**src/rtl/adder_approx_pipe.sv**
```systemverilog
// adder_approx_pipe: two-stage pipelined Brent-Kung adder with an optional
// approximate low region (bits 0..K-1 ignore carry chains longer than one bit).
// Ports:
//   clk, rst_n                 clock, async active-low reset
//   in_valid/in_ready          operand beat handshake (a, b, cin, mode)
//   out_valid/out_ready        result handshake (sum, cout, err)
//   err_cnt, err_clr           saturating count of delivered err results, sync clear
module adder_approx_pipe #(
  parameter int unsigned WIDTH = 16,
  parameter int unsigned K     = 8
) (
  input  logic             clk,
  input  logic             rst_n,
  input  logic             in_valid,
  output logic             in_ready,
  input  logic [WIDTH-1:0] a,
  input  logic [WIDTH-1:0] b,
  input  logic             cin,
  input  logic             mode,
  output logic             out_valid,
  input  logic             out_ready,
  output logic [WIDTH-1:0] sum,
  output logic             cout,
  output logic             err,
  output logic [15:0]      err_cnt,
  input  logic             err_clr
);

  localparam int unsigned LVL     = $clog2(WIDTH);
  localparam int unsigned CNT_W   = 16;
  localparam logic [CNT_W-1:0] CNT_MAX = '1;

  // Brent-Kung up-sweep: returns {g, p} with power-of-two group spans resolved.
  function automatic logic [2*WIDTH-1:0] bk_up(input logic [WIDTH-1:0] g_in,
                                               input logic [WIDTH-1:0] p_in);
    logic [WIDTH-1:0] g;
    logic [WIDTH-1:0] p;
    g = g_in;
    p = p_in;
    for (int l = 0; l < int'(LVL); l++) begin
      for (int i = (2 << l) - 1; i < int'(WIDTH); i += (2 << l)) begin
        g[i] = g[i] | (p[i] & g[i - (1 << l)]);
        p[i] = p[i] & p[i - (1 << l)];
      end
    end
    return {g, p};
  endfunction

  // Brent-Kung down-sweep: completes every position to a full prefix carry.
  function automatic logic [WIDTH-1:0] bk_down(input logic [WIDTH-1:0] g_in,
                                               input logic [WIDTH-1:0] p_in);
    logic [WIDTH-1:0] g;
    g = g_in;
    for (int l = int'(LVL) - 2; l >= 0; l--) begin
      for (int i = (3 << l) - 1; i < int'(WIDTH); i += (2 << l)) begin
        g[i] = g[i] | (p_in[i] & g[i - (1 << l)]);
      end
    end
    return g;
  endfunction

  // Stage registers
  logic               alive_q;
  logic               s1_valid_q, s1_valid_d;
  logic [WIDTH-1:0]   a_q, a_d, b_q, b_d;
  logic               cin_q, cin_d, mode_q, mode_d;
  logic [2*WIDTH-1:0] up_e_q, up_e_d, up_a_q, up_a_d;
  logic               s2_valid_q, s2_valid_d;
  logic [WIDTH-1:0]   sum_q, sum_d;
  logic               cout_q, cout_d, err_q, err_d;
  logic [CNT_W-1:0]   err_cnt_q, err_cnt_d;

  logic s1_load, s2_load, out_xfer;

  // Handshake: S2 refills whenever it is empty or draining this cycle.
  always_comb begin
    s2_load  = s1_valid_q && (!s2_valid_q || out_ready);
    in_ready = alive_q && (!s1_valid_q || s2_load);
    s1_load  = in_valid && in_ready;
    out_xfer = s2_valid_q && out_ready;
  end

  // Stage 1 datapath: exact vector folds cin into bit 0; approximate vector
  // zeroes the low region except the seed generate at bit K-1.
  logic [WIDTH-1:0]   g1, p1, ge1, ga1, pa1;
  logic [2*WIDTH-1:0] up_e_c, up_a_c;
  always_comb begin
    g1     = a & b;
    p1     = a ^ b;
    ge1    = g1;
    ge1[0] = g1[0] | (p1[0] & cin);
    ga1    = '0;
    pa1    = '0;
    for (int i = 0; i < int'(WIDTH); i++) begin
      if (i >= int'(K)) begin
        ga1[i] = g1[i];
        pa1[i] = p1[i];
      end else if (i == int'(K) - 1) begin
        ga1[i] = g1[i];
      end
    end
    if (K == 0) ga1[0] = g1[0] | (p1[0] & cin);
    up_e_c = bk_up(ge1, p1);
    up_a_c = bk_up(ga1, pa1);
  end

  // Stage 2 datapath: finish both prefix trees, form sums and the err flag.
  logic [WIDTH-1:0] p2, ge2, ga2, ce2, gsh2, gash2, ca2, sum_e, sum_a;
  logic [WIDTH-2:0] g2_lo;
  logic             cout_e, cout_a;
  always_comb begin
    p2     = a_q ^ b_q;
    g2_lo  = a_q[WIDTH-2:0] & b_q[WIDTH-2:0];
    ge2    = bk_down(up_e_q[2*WIDTH-1:WIDTH], up_e_q[WIDTH-1:0]);
    ga2    = bk_down(up_a_q[2*WIDTH-1:WIDTH], up_a_q[WIDTH-1:0]);
    ce2    = {ge2[WIDTH-2:0], cin_q};
    gsh2   = {g2_lo, 1'b0};
    gash2  = {ga2[WIDTH-2:0], cin_q};
    ca2    = '0;
    for (int i = 0; i < int'(WIDTH); i++) begin
      ca2[i] = (i < int'(K)) ? gsh2[i] : gash2[i];
    end
    sum_e  = p2 ^ ce2;
    cout_e = ge2[WIDTH-1];
    sum_a  = p2 ^ ca2;
    cout_a = ga2[WIDTH-1];
  end

  // Next-state for both stages and the error counter.
  always_comb begin
    s1_valid_d = s1_valid_q;
    a_d        = a_q;
    b_d        = b_q;
    cin_d      = cin_q;
    mode_d     = mode_q;
    up_e_d     = up_e_q;
    up_a_d     = up_a_q;
    s2_valid_d = s2_valid_q;
    sum_d      = sum_q;
    cout_d     = cout_q;
    err_d      = err_q;
    err_cnt_d  = err_cnt_q;

    if (s1_load) begin
      s1_valid_d = 1'b1;
      a_d        = a;
      b_d        = b;
      cin_d      = cin;
      mode_d     = mode;
      up_e_d     = up_e_c;
      up_a_d     = up_a_c;
    end else if (s2_load) begin
      s1_valid_d = 1'b0;
    end

    if (s2_load) begin
      s2_valid_d = 1'b1;
      if (mode_q) begin
        sum_d  = sum_a;
        cout_d = cout_a;
        err_d  = {cout_a, sum_a} != {cout_e, sum_e};
      end else begin
        sum_d  = sum_e;
        cout_d = cout_e;
        err_d  = 1'b0;
      end
    end else if (out_xfer) begin
      s2_valid_d = 1'b0;
    end

    // Clear has priority over a same-cycle increment.
    if (err_clr) begin
      err_cnt_d = '0;
    end else if (out_xfer && err_q && (err_cnt_q != CNT_MAX)) begin
      err_cnt_d = err_cnt_q + CNT_W'(1);
    end
  end

  // State registers
  always_ff @(posedge clk or negedge rst_n) begin
    if (!rst_n) begin
      alive_q    <= 1'b0;
      s1_valid_q <= 1'b0;
      a_q        <= '0;
      b_q        <= '0;
      cin_q      <= 1'b0;
      mode_q     <= 1'b0;
      up_e_q     <= '0;
      up_a_q     <= '0;
      s2_valid_q <= 1'b0;
      sum_q      <= '0;
      cout_q     <= 1'b0;
      err_q      <= 1'b0;
      err_cnt_q  <= '0;
    end else begin
      alive_q    <= 1'b1;
      s1_valid_q <= s1_valid_d;
      a_q        <= a_d;
      b_q        <= b_d;
      cin_q      <= cin_d;
      mode_q     <= mode_d;
      up_e_q     <= up_e_d;
      up_a_q     <= up_a_d;
      s2_valid_q <= s2_valid_d;
      sum_q      <= sum_d;
      cout_q     <= cout_d;
      err_q      <= err_d;
      err_cnt_q  <= err_cnt_d;
    end
  end

  assign out_valid = s2_valid_q;
  assign sum       = sum_q;
  assign cout      = cout_q;
  assign err       = err_q;
  assign err_cnt   = err_cnt_q;

endmodule

```
**config.mk**
```make
export PLATFORM = asap7
export DESIGN_NAME = adder_approx_pipe
export DESIGN_NICKNAME = d
export VERILOG_FILES = /design/src/rtl/adder_approx_pipe.sv
export SDC_FILE = /design/constraint.sdc
export NUM_CORES = 1
export LEC_CHECK = 0
export BUFFER_PORTS_ARGS = -buffer_cell BUFx2_ASAP7_75t_R
export CAP_MARGIN = 30
export CELL_PAD_IN_SITES_DETAIL_PLACEMENT = 0
export CELL_PAD_IN_SITES_GLOBAL_PLACEMENT = 1
export CORE_MARGIN = 1
export CORE_UTILIZATION = 45
export CORNER = BC
export CTS_BUF_LIST = BUFx16f_ASAP7_75t_R
export DETAILED_ROUTE_END_ITERATION = 8
export GPL_TIMING_DRIVEN = 0
export PLACE_DENSITY_LB_ADDON = 0.05
export SYNTH_ARGS = -nofsm -noshare
export SYNTH_HDL_FRONTEND = slang
export SYNTH_SLANG_ARGS = --single-unit
export TNS_END_PERCENT = 20
```
**constraint.sdc**
```tcl
# times in ps, capacitances in fF
create_clock -name clk -period 220 [get_ports clk]
set_input_delay 11 -clock clk [delete_from_list [all_inputs] [get_ports clk]]
set_output_delay 11 -clock clk [all_outputs]
set_load 1 [all_outputs]
```
---- Yosys cells after proc, flatten, opt, wreduce, memory -nomap -nowiden ----
Cells that the tools add are included.
storage, ports and cells
  register bits after elaboration ......... 119
  input bits .............................. 39
  output and inout port bits .............. 36
  word-level logic and storage cells ...... 129
cells by class
  $add $sub $neg .......................... 1
  eq/ne operators ......................... 2
  muxes and demuxes ....................... 9
  bitwise operators ....................... 91
  reductions and logical operators ........ 13
operator list
  cell                                           number
  bitwise XOR 16 bit                             4
  bitwise AND 1 bit                              50
  2-to-1 mux 16 bit                              3
  bitwise OR 1 bit                               35
  != test 17 bit                                 1
  adder 16 x 1 -> 16 bit, second input constant  1
  bitwise AND 16 bit                             1
  != test 16 bit, second input constant          1
  bitwise AND 7 bit                              1
  logical AND 1 bit                              6
  2-to-1 mux 1 bit                               6
  nonzero test 2 bit                             3
  logical NOT 1 bit                              2
  logical OR 1 bit                               2

---- Longest topological paths before layout ----
Gate-level depths: netlist of run 1.
  word-level depth ........................ 11
  gate-level depth with buffers ........... 7
  mapped depth without buffers ............ 5

---- Worst setup path before layout of run 1 ----
OpenSTA, ideal clock, no wires.
  kind .................................... flip-flop to flip-flop
  start point ............................. reg err_cnt_q[2] (netlist: err_cnt[2])
  end point ............................... reg err_cnt_q[14] (netlist: err_cnt[14])
  setup time .............................. 14.5 ps
  data arrival time ....................... 194.2 ps
  required time ........................... 205.5 ps
  slack ................................... 11.3 ps
  stages on the path, launching flop included .. 7
  buffers on the path ..................... 1
  clock period less this slack ............ 208.7 ps
  cell sequence ........................... DFFASRHQNx1 > OR5x1 > BUFx6f > OR3x2 > OR5x1 > XNOR2x1 > AND2x4
between the ends
  longest elaborated chain between the ends .. 3
  elaborated cells between the ends (all ways) .. 6
  classes of those cells .................. 1 x add/sub; 1 x eq/ne; 2 x mux; 2 x reduce/logical
RTL lines
  element                                                   line      source
  start: declaration                                        71        logic [CNT_W-1:0] err_cnt_q, err_cnt_d;
  start signal: assignment                                  208       err_cnt_q <= err_cnt_d;
  adder 16 x 1 -> 16 bit or != test 16 bit (tied branches)  175, 174
  2-to-1 mux 16 bit or logical AND 1 bit (tied branches)    174       end else if (out_xfer && err_q && (err_cnt_q != CNT_MAX)) begin
  2-to-1 mux 16 bit or nonzero test 2 bit (tied branches)   n/a
Several ways; a longest one is shown, not always the timed one. The select of a mux whose other input is x is not followed.
A chain may end at the register's enable or synchronous reset.

---- Worst setup path after layout of run 1 ----
  start point ............................. reg err_cnt_q[4] (netlist: err_cnt[4])
  end point ............................... reg err_cnt_q[14] (netlist: err_cnt[14])
The elaborated chain is that of the path after synthesis.

==> metrics.md, run 1 <==
| Metric | Value |
|---|---|
| M4 Wirelength | `118 µm` |
| IO Pins | `75` |
| TritonCTS Buffers | `9` |
| Sequential Area | `37.91 µm²` |
| Root Driver | `BUFx16f` |
| Mapped Area | `81.14 µm²` |
| # rows | `49` |
| Crit Path Category | `reg -> reg` |
| Crit path depth | `6` |
| Max-cap violations | `0` |
| GRT Residual Overflow | `0` |
| CTS Sinks | `100` |
| GR Util M3 | `17.78%` |
| Syn avg cell area | `0.1519 µm²` |
| RSZ-0062 raised after global routing | `true` |
| Die area | `238.0 µm²` |
| RR Endpoint | `err_cnt[14]` |
| Via/cell ratio | `6.642` |
| Diodes inserted | `0` |
| Clock Path Buffers | `2` |
| Critical Path End Type | `flip-flop` |
| Area occupied by multi-input gates | `39.12 µm²` |
| Count leader, synth | `DFFASRHQNx1` |
| Netlist cell types | `42` |
| M2 Usage GRT | `22.14%` |
| Status | `complete, no violations` |
| DRC viols | `0` |
| Via count | `5838` |
| M3 routed WL | `852 µm` |
| Synth area leader | `DFFASRHQNx1` |
| Clock latency on the worst-skew pair | `40 ps` |
| Global Route Usage Sum | `9.094%` |
| Slew Limit Fails | `0` |
| R2r worst-path depth | `6` |
| Fin util | `57.60%` |
| Critical path launch point | `err_cnt[4]` |
| Antenna viol nets, final | `0` |
| Vias in the first global route | `5437` |
| Async S/R FF share, synth | `100.0%` |
| Synth Instances | `534` |
| Initial Util | `45.80%` |
| Hold WS | `0.1701 ps` |
| Top post-synthesis cells by area | `DFFASRHQNx1 47%, AO21x1 6.1%, OA21x2 5.2%` |
| Gpl congestion | `0.5810` |
| Cell mode on critical path | `OR5x1` |
| Leak Pwr | `53.18 nW` |
| CTS tree | `built` |
| Post-synthesis register bit count | `100` |
| Flop2flop setup slack | `3 ps` |
| CP delay by family, top | `simple AND/OR/NAND/NOR gates` |
| Final hold viol count | `0` |
| Routed wire length | `1756 µm` |
| Dominant synthesized flop cell | `DFFASRHQNx1` |
| Final Skew | `3.716 ps` |
| M4 Usage GRT | `2.022%` |
| Worst EP required | `244 ps` |
| Slew Limit Headroom | `82.44%` |
| CP max stage cell | `DFFASRHQNx1` |
| Layout fillers | `976` |
| FF-to-FF Start | `err_cnt[4]` |
| Peak Freq | `4599 MHz` |
| Die width | `15.43 µm` |
| Worst endpoint data arrival time | `241 ps` |
| Critical path cell sequence | `OR5x1 > BUFx6f > OR3x2 > OR5x1 > XNOR2x1 > AND2x4` |
| DR WL/cell | `1.998 µm` |
| Drt initial violations | `116` |
| H-tree depth | `3` |
| CP Max Fanout | `6` |
| Pin count of the biggest net entering global routing | `33` |
| Part of the Yosys area used for sequential elements | `46.72%` |
| Final period util | `98.83%` |
| Peak VDD IR | `7.258 mV` |
| First-pass GRT wire length | `2785 µm` |
| P&R area growth vs syn | `25.79%` |
| Port buffer count | `74` |
| # setup viols final | `0` |
| Power Density | `22350 nW/µm²` |
| Slowest stage delay, CP | `51 ps` |
| End point of the critical path | `err_cnt[14]` |
| Layout Nets | `816` |
| Hold crit path type | `in -> async` |
| Proportion of layout cells with a drive suffix above 1 | `40.72%` |
| CORE AREA | `177.2 µm²` |
| Top cells by count, synth | `100 x DFFASRHQNx1, 57 x AO21x1, 54 x INVx1` |
| DRT Pass-1 Iters | `4` |
| Die height | `15.43 µm` |
| CP startpoint kind | `flip-flop` |
| WL M2 | `738 µm` |
| Buf/Inv on CP | `1` |
| Slew @ Worst Pin | `56.18 ps` |
| Synth warn | `1` |
| Share of the synthesized area in the top cell type | `46.72%` |
| Dpl hpwl | `1271 µm` |
| Most used routing layer | `M2` |
| Min Tclk post-route | `217.4 ps` |
| CTS clock-pin slew for the worst setup and hold paths | `10 ps` |
| Total Power | `2.281 mW` |
==> logic make-up after synthesis <==
logic type      count (synthesis)  synth area share (%)
compound gates                148                 19.98
buf+inv                        76                 5.013
xor+xnor                       50                 9.901
flops                         100                 46.72
simple gates                  155                 17.68
fa+ha+maj                       4                0.6469
other cells                     1               0.05391
==> routing by layer <==
layer | part of all wire (%) | vias to the layer above
M5 | 2.7 | 0
M3 | 49 | 312
M7 | 0 | -
M2 | 42 | 3299
M4 | 6.7 | 53
M1 | - | 2174
M6 | 0 | 0
==> worst min path at each step <==
stage	from	end	slack [ps]	depth (start not counted)
final	rst_n	sum[5]	0.2	3
after global routing	rst_n	sum[5]	0.04	3
after global placement	err_clr	err_cnt[15]	21	2
after floorplan	rst_n	a_q[0]	-6	0
after CTS	a[1]	a_q[1]	0.01	3
after detailed placement	rst_n	sum[6]	20	1
==> report_power, final <==
group          switching (mW)  total (mW)  internal (mW)
clock network           0.265       0.644          0.379
registers               0.110       0.845          0.735
logic                   0.321       0.792          0.471
==> cells in the final DEF, fill, tap and decap left out, types with 2 or more instances in the layout <==
cell         netlist  final
OA21x2            41     41
NOR2x1            42     42
BUFx3              2     10
AND4x1             3      3
AO211x2            2      2
OA22x2             2      2
OR4x1              3      3
OR5x1              4      4
AO22x1             5      5
NOR3x1             2      2
TIEHIx1            1    101
AOI21x1            4      4
AO21x1            57     57
OR2x2             15     15
OAI21x1           10     10
XOR2x2            26     26
NAND2x1           30     30
INVx2              0      2
AO31x2             2      2
OA31x2             4      4
OR3x2              2      2
OR3x1             15     15
OA211x2           14     14
BUFx16f            0     12
INVx1             54     57
AO221x1            3      3
XNOR2x2           23     23
BUFx2             19    140
AND3x1            21     21
DFFASRHQNx1      100    100
AND2x2            12     12
MAJx2              4      4
==> stage by stage <==
step                      area (µm²)  cells  setup TNS [ps]  worst slack, ps
after global placement         93.76    806               0            3.401
after CTS                      101.4    872               0           0.2757
final                          102.1    879               0            2.574
after detailed placement       94.73    809               0            2.480
after global routing           102.1    879          -2.423           -2.423
after floorplan                85.51    634               0            11.27
==> registers in the layout (all words and copies together), names as in the netlist <==
name / cells
alive_q: 1
s1_valid_q: 1
err: 1
a_q: 16
up_a_q: 2
out_valid: 1
sum: 16
up_e_q: 27
cin_q: 1
err_cnt: 16
b_q: 16
cout: 1
mode_q: 1
==> worst reg2reg max path, delay by kind of cell, from the launching register on <==
kind	cells	stage delay, ps
simple gates	4	123
flops	1	51
buf+inv	1	17
xor+xnor	1	13
==> area by class of cell <==
cell class	instances	share of cell area, %
plain buffers	22	1.686
clock buffers	9	2.829
clock inverters	6	0.3143
inverters	54	2.314
multi-input cells	357	38.33
flip-flops and latches	100	37.14
well taps	98	2.800
tie cells	101	4.329
repair buffers	132	10.26
==> repair_timing <==
action                                 4_1_cts  5_1_grt
endpoints found under the hold margin       58        0
gates resized for setup                      0        1
setup buffers                                0        7
hold buffers                                48        0
setup endpoints to repair                    0       15
(Power assumes the default switching activity.)
==> inputs of run 2 (changes only) <==
--- a/config.mk
+++ b/config.mk
@@ -5,6 +5,7 @@
 export SDC_FILE = /design/constraint.sdc
 export NUM_CORES = 1
 export LEC_CHECK = 0
+export ABC_AREA = 1
 export BUFFER_PORTS_ARGS = -buffer_cell BUFx2_ASAP7_75t_R
 export CAP_MARGIN = 30
 export CELL_PAD_IN_SITES_DETAIL_PLACEMENT = 0
==> run 2 against run 1 <==
Effect of this change:
- design area increased by 5.4%
- die area increased by 4.7%
- via count decreased by 0.46%
- count of clock-buffer cells in the layout unchanged
- worst setup slack improved by 2.2 ps
- wire length decreased by 0.17%
==> metrics.md, run 2 <==
| Metric | Value |
|---|---|
| Cell Area, Placed | `98.75 µm²` |
| Top post-synthesis cells by area | `DFFASRHQNx1 44%, NOR2x1 11%, AO21x1 9.4%` |
| Hold crit path type | `in -> async` |
| Power Density | `21610 nW/µm²` |
| Peak Freq | `4646 MHz` |
| Crit Path Category | `reg -> reg` |
| Dominant synthesized flop cell | `DFFASRHQNx1` |
| Vias in the first global route | `5700` |
| Antenna viol nets, final | `0` |
| CP startpoint kind | `flip-flop` |
| Worst EP required | `243 ps` |
| Final hold viol count | `0` |
| Routed wire length | `1753 µm` |
| WL M2 | `700 µm` |
| CP Max Fanout | `10` |
| Max-cap violations | `0` |
| Share of the synthesized area in the top cell type | `44.34%` |
| Die area | `249.1 µm²` |
| Final period util | `97.83%` |
| Slew Limit Fails | `0` |
| DR WL/cell | `1.859 µm` |
| Critical Path End Type | `flip-flop` |
| Proportion of layout cells with a drive suffix above 1 | `34.52%` |
| CP delay by family, top | `simple AND/OR/NAND/NOR gates` |
| Layout Nets | `877` |
| Diodes inserted | `0` |
| Post-Layout Cell Count | `943` |
| P&R area growth vs syn | `25.80%` |
| Synth warn | `1` |
| Min Tclk post-route | `215.2 ps` |
| Die height | `15.78 µm` |
| Slew Limit Headroom | `64.12%` |
| Clock latency on the worst-skew pair | `39 ps` |
| Top cells by count, synth | `104 x NOR2x1, 100 x DFFASRHQNx1, 92 x AO21x1` |
| Most common cell after layout, fill and taps aside | `BUFx2` |
| DRC viols | `0` |
| Drt initial violations | `98` |
| Initial Util | `46.17%` |
| First-pass GRT wire length | `2783 µm` |
| Peak VDD IR | `6.237 mV` |
| Max reg flops | `27` |
| IO Pins | `75` |
| Dpl hpwl | `1309 µm` |
| Synth Instances | `582` |
| Reg with most FFs | `up_e_q` |
| Root Driver | `BUFx16f` |
| Worst endpoint data arrival time | `238 ps` |
| Layout fillers | `1028` |
| M3 routed WL | `883 µm` |
| Status | `complete, no violations` |
| Placed Cells | `857` |
| Slew @ Worst Pin | `114.8 ps` |
| Critical path launch point | `out_valid` |
| H-tree depth | `3` |
| CORE AREA | `185.2 µm²` |
| Port buffer count | `73` |
| GRT Residual Overflow | `0` |
| Synth area leader | `DFFASRHQNx1` |
| M4 Wirelength | `107 µm` |
| Slowest stage delay, CP | `44 ps` |
| FF-to-FF Start | `out_valid` |
| Via/cell ratio | `6.162` |
| CP max stage cell | `DFFASRHQNx1` |
| Pin count of the biggest net entering global routing | `38` |
| Buf/Inv on CP | `3` |
| Total Power | `2.325 mW` |
| TritonCTS Buffers | `9` |
| Final Skew | `3.749 ps` |
| Clock Path Buffers | `2` |
| Most frequent cells in the layout | `152 x BUFx2, 104 x NOR2x1, 101 x TIEHIx1, 100 x DFFASRHQNx1, 92 x AO21x1` |
| DRT Pass-1 Iters | `3` |
| Leak Pwr | `54.16 nW` |
| Post-synthesis register bit count | `100` |
| Async S/R FF share, synth | `100.0%` |
| Global Route Usage Sum | `8.906%` |
| CTS Sinks | `100` |
| # rows | `50` |
| Syn avg cell area | `0.1469 µm²` |
| Part of the Yosys area used for sequential elements | `44.34%` |
| Netlist cell types | `33` |
| CTS tree | `built` |
| Mapped Area | `85.50 µm²` |
| Final Cell Area | `107.6 µm²` |
| Gpl congestion | `0.5591` |
| Die width | `15.78 µm` |
| # setup viols final | `0` |
| Critical path cell sequence | `NOR2x1 > AO21x1 > INVx2 > AND2x2 > BUFx2 > BUFx6f > AND3x1 > NAND2x1 > OAI21x1` |
| CTS clock-pin slew for the worst setup and hold paths | `10 ps` |
| Via count | `5811` |
| Count leader, synth | `NOR2x1` |
[run 2: cell count changes in the layout (fill, tap and decap cells not counted), sizes merged, moves of 12 or more]
cell / change
OR2: -14
OA211: -13
XNOR2: -15
NOR2: +70
BUF: +15
OA21: -33
AO21: +35
AOI21: +13
INV: +12
XOR2: +17
OR3: -18
OAI21: +16
[run 2: worst paths after layout]
path	end	slack, ps	depth (start not counted)
worst max-delay path	up_a_q[31]	5	9
worst min-delay path	err_cnt[9]	0.9	2
worst min register to register	up_e_q[23]	38	1
worst max register to register	up_a_q[31]	5	9
min in group clk	a_q[15]	1	3
max in group asynchronous	up_e_q[25]	116	4
[run 2: layout make-up]
cell class / count / area [µm²] / area share [%]
Multi-Input combinational cell: 392 / 42.59 / 39.60
Sequential cell: 100 / 37.91 / 35.24
Timing Repair Buffer: 145 / 11.26 / 10.46
Tie cell: 101 / 4.418 / 4.107
Inverter: 65 / 2.931 / 2.725
Tap cell: 100 / 2.916 / 2.711
Clock buffer: 9 / 2.887 / 2.684
Buffer: 24 / 2.216 / 2.060
Clock inverter: 7 / 0.4374 / 0.4067
[run 2: repair_timing]
action | CTS | global route
setup endpoints to repair | 38 | 38
endpoints found under the hold margin | 74 | 0
setup buffers | 5 | 4
gates resized for setup | 4 | 4
hold buffers | 61 | 0
cloned | 0 | 0
pin swaps | 4 | 2
[run 2: kinds of logic (layout without fill, tap and decap cells)]
| family | count (synthesis) | after routing | share of synthesized area (%) |
|---|---|---|---|
| AND/OR/NAND/NOR | 185 | 185 | 21.91 |
| flip-flops | 100 | 100 | 44.34 |
| adder cells (fa/ha/maj) | 7 | 7 | 1.074 |
| other | 1 | 101 | 0.05116 |
| XOR/XNOR | 52 | 52 | 9.754 |
| buffers and inverters | 89 | 250 | 5.798 |
| AO/OA/AOI/OAI | 148 | 148 | 17.07 |
[run 2: power by group]
part	total [mW]	internal [mW]	switching, mW	leakage (nW)
logic	0.851	0.451	0.400	39.7
registers	0.815	0.728	0.0868	11.3
clock network	0.659	0.384	0.275	3.20
[run 2: metal layers]
metal	vias up	global-route usage, %	part of all wire, %
M7	-	0	0
M6	0	0	0
M5	0	2.875	3.5
M4	52	1.892	6.1
M3	235	18.89	50
M2	3264	19.79	40
M1	2260	-	-
[run 2: through the flow]
step	util [%]	setup TNS [ps]	hold slack, ps	setup slack, ps
finish	58.09	0	0.8877	4.768
global route	58.09	-0.04749	0.6047	-0.04749
CTS	57.83	0	0.4287	1.678
detailed placement	53.33	-564.1	27.30	-33.11
global placement	52.98	-510.6	27.11	-32.31
floorplan	-	-122.4	-5.904	-13.58
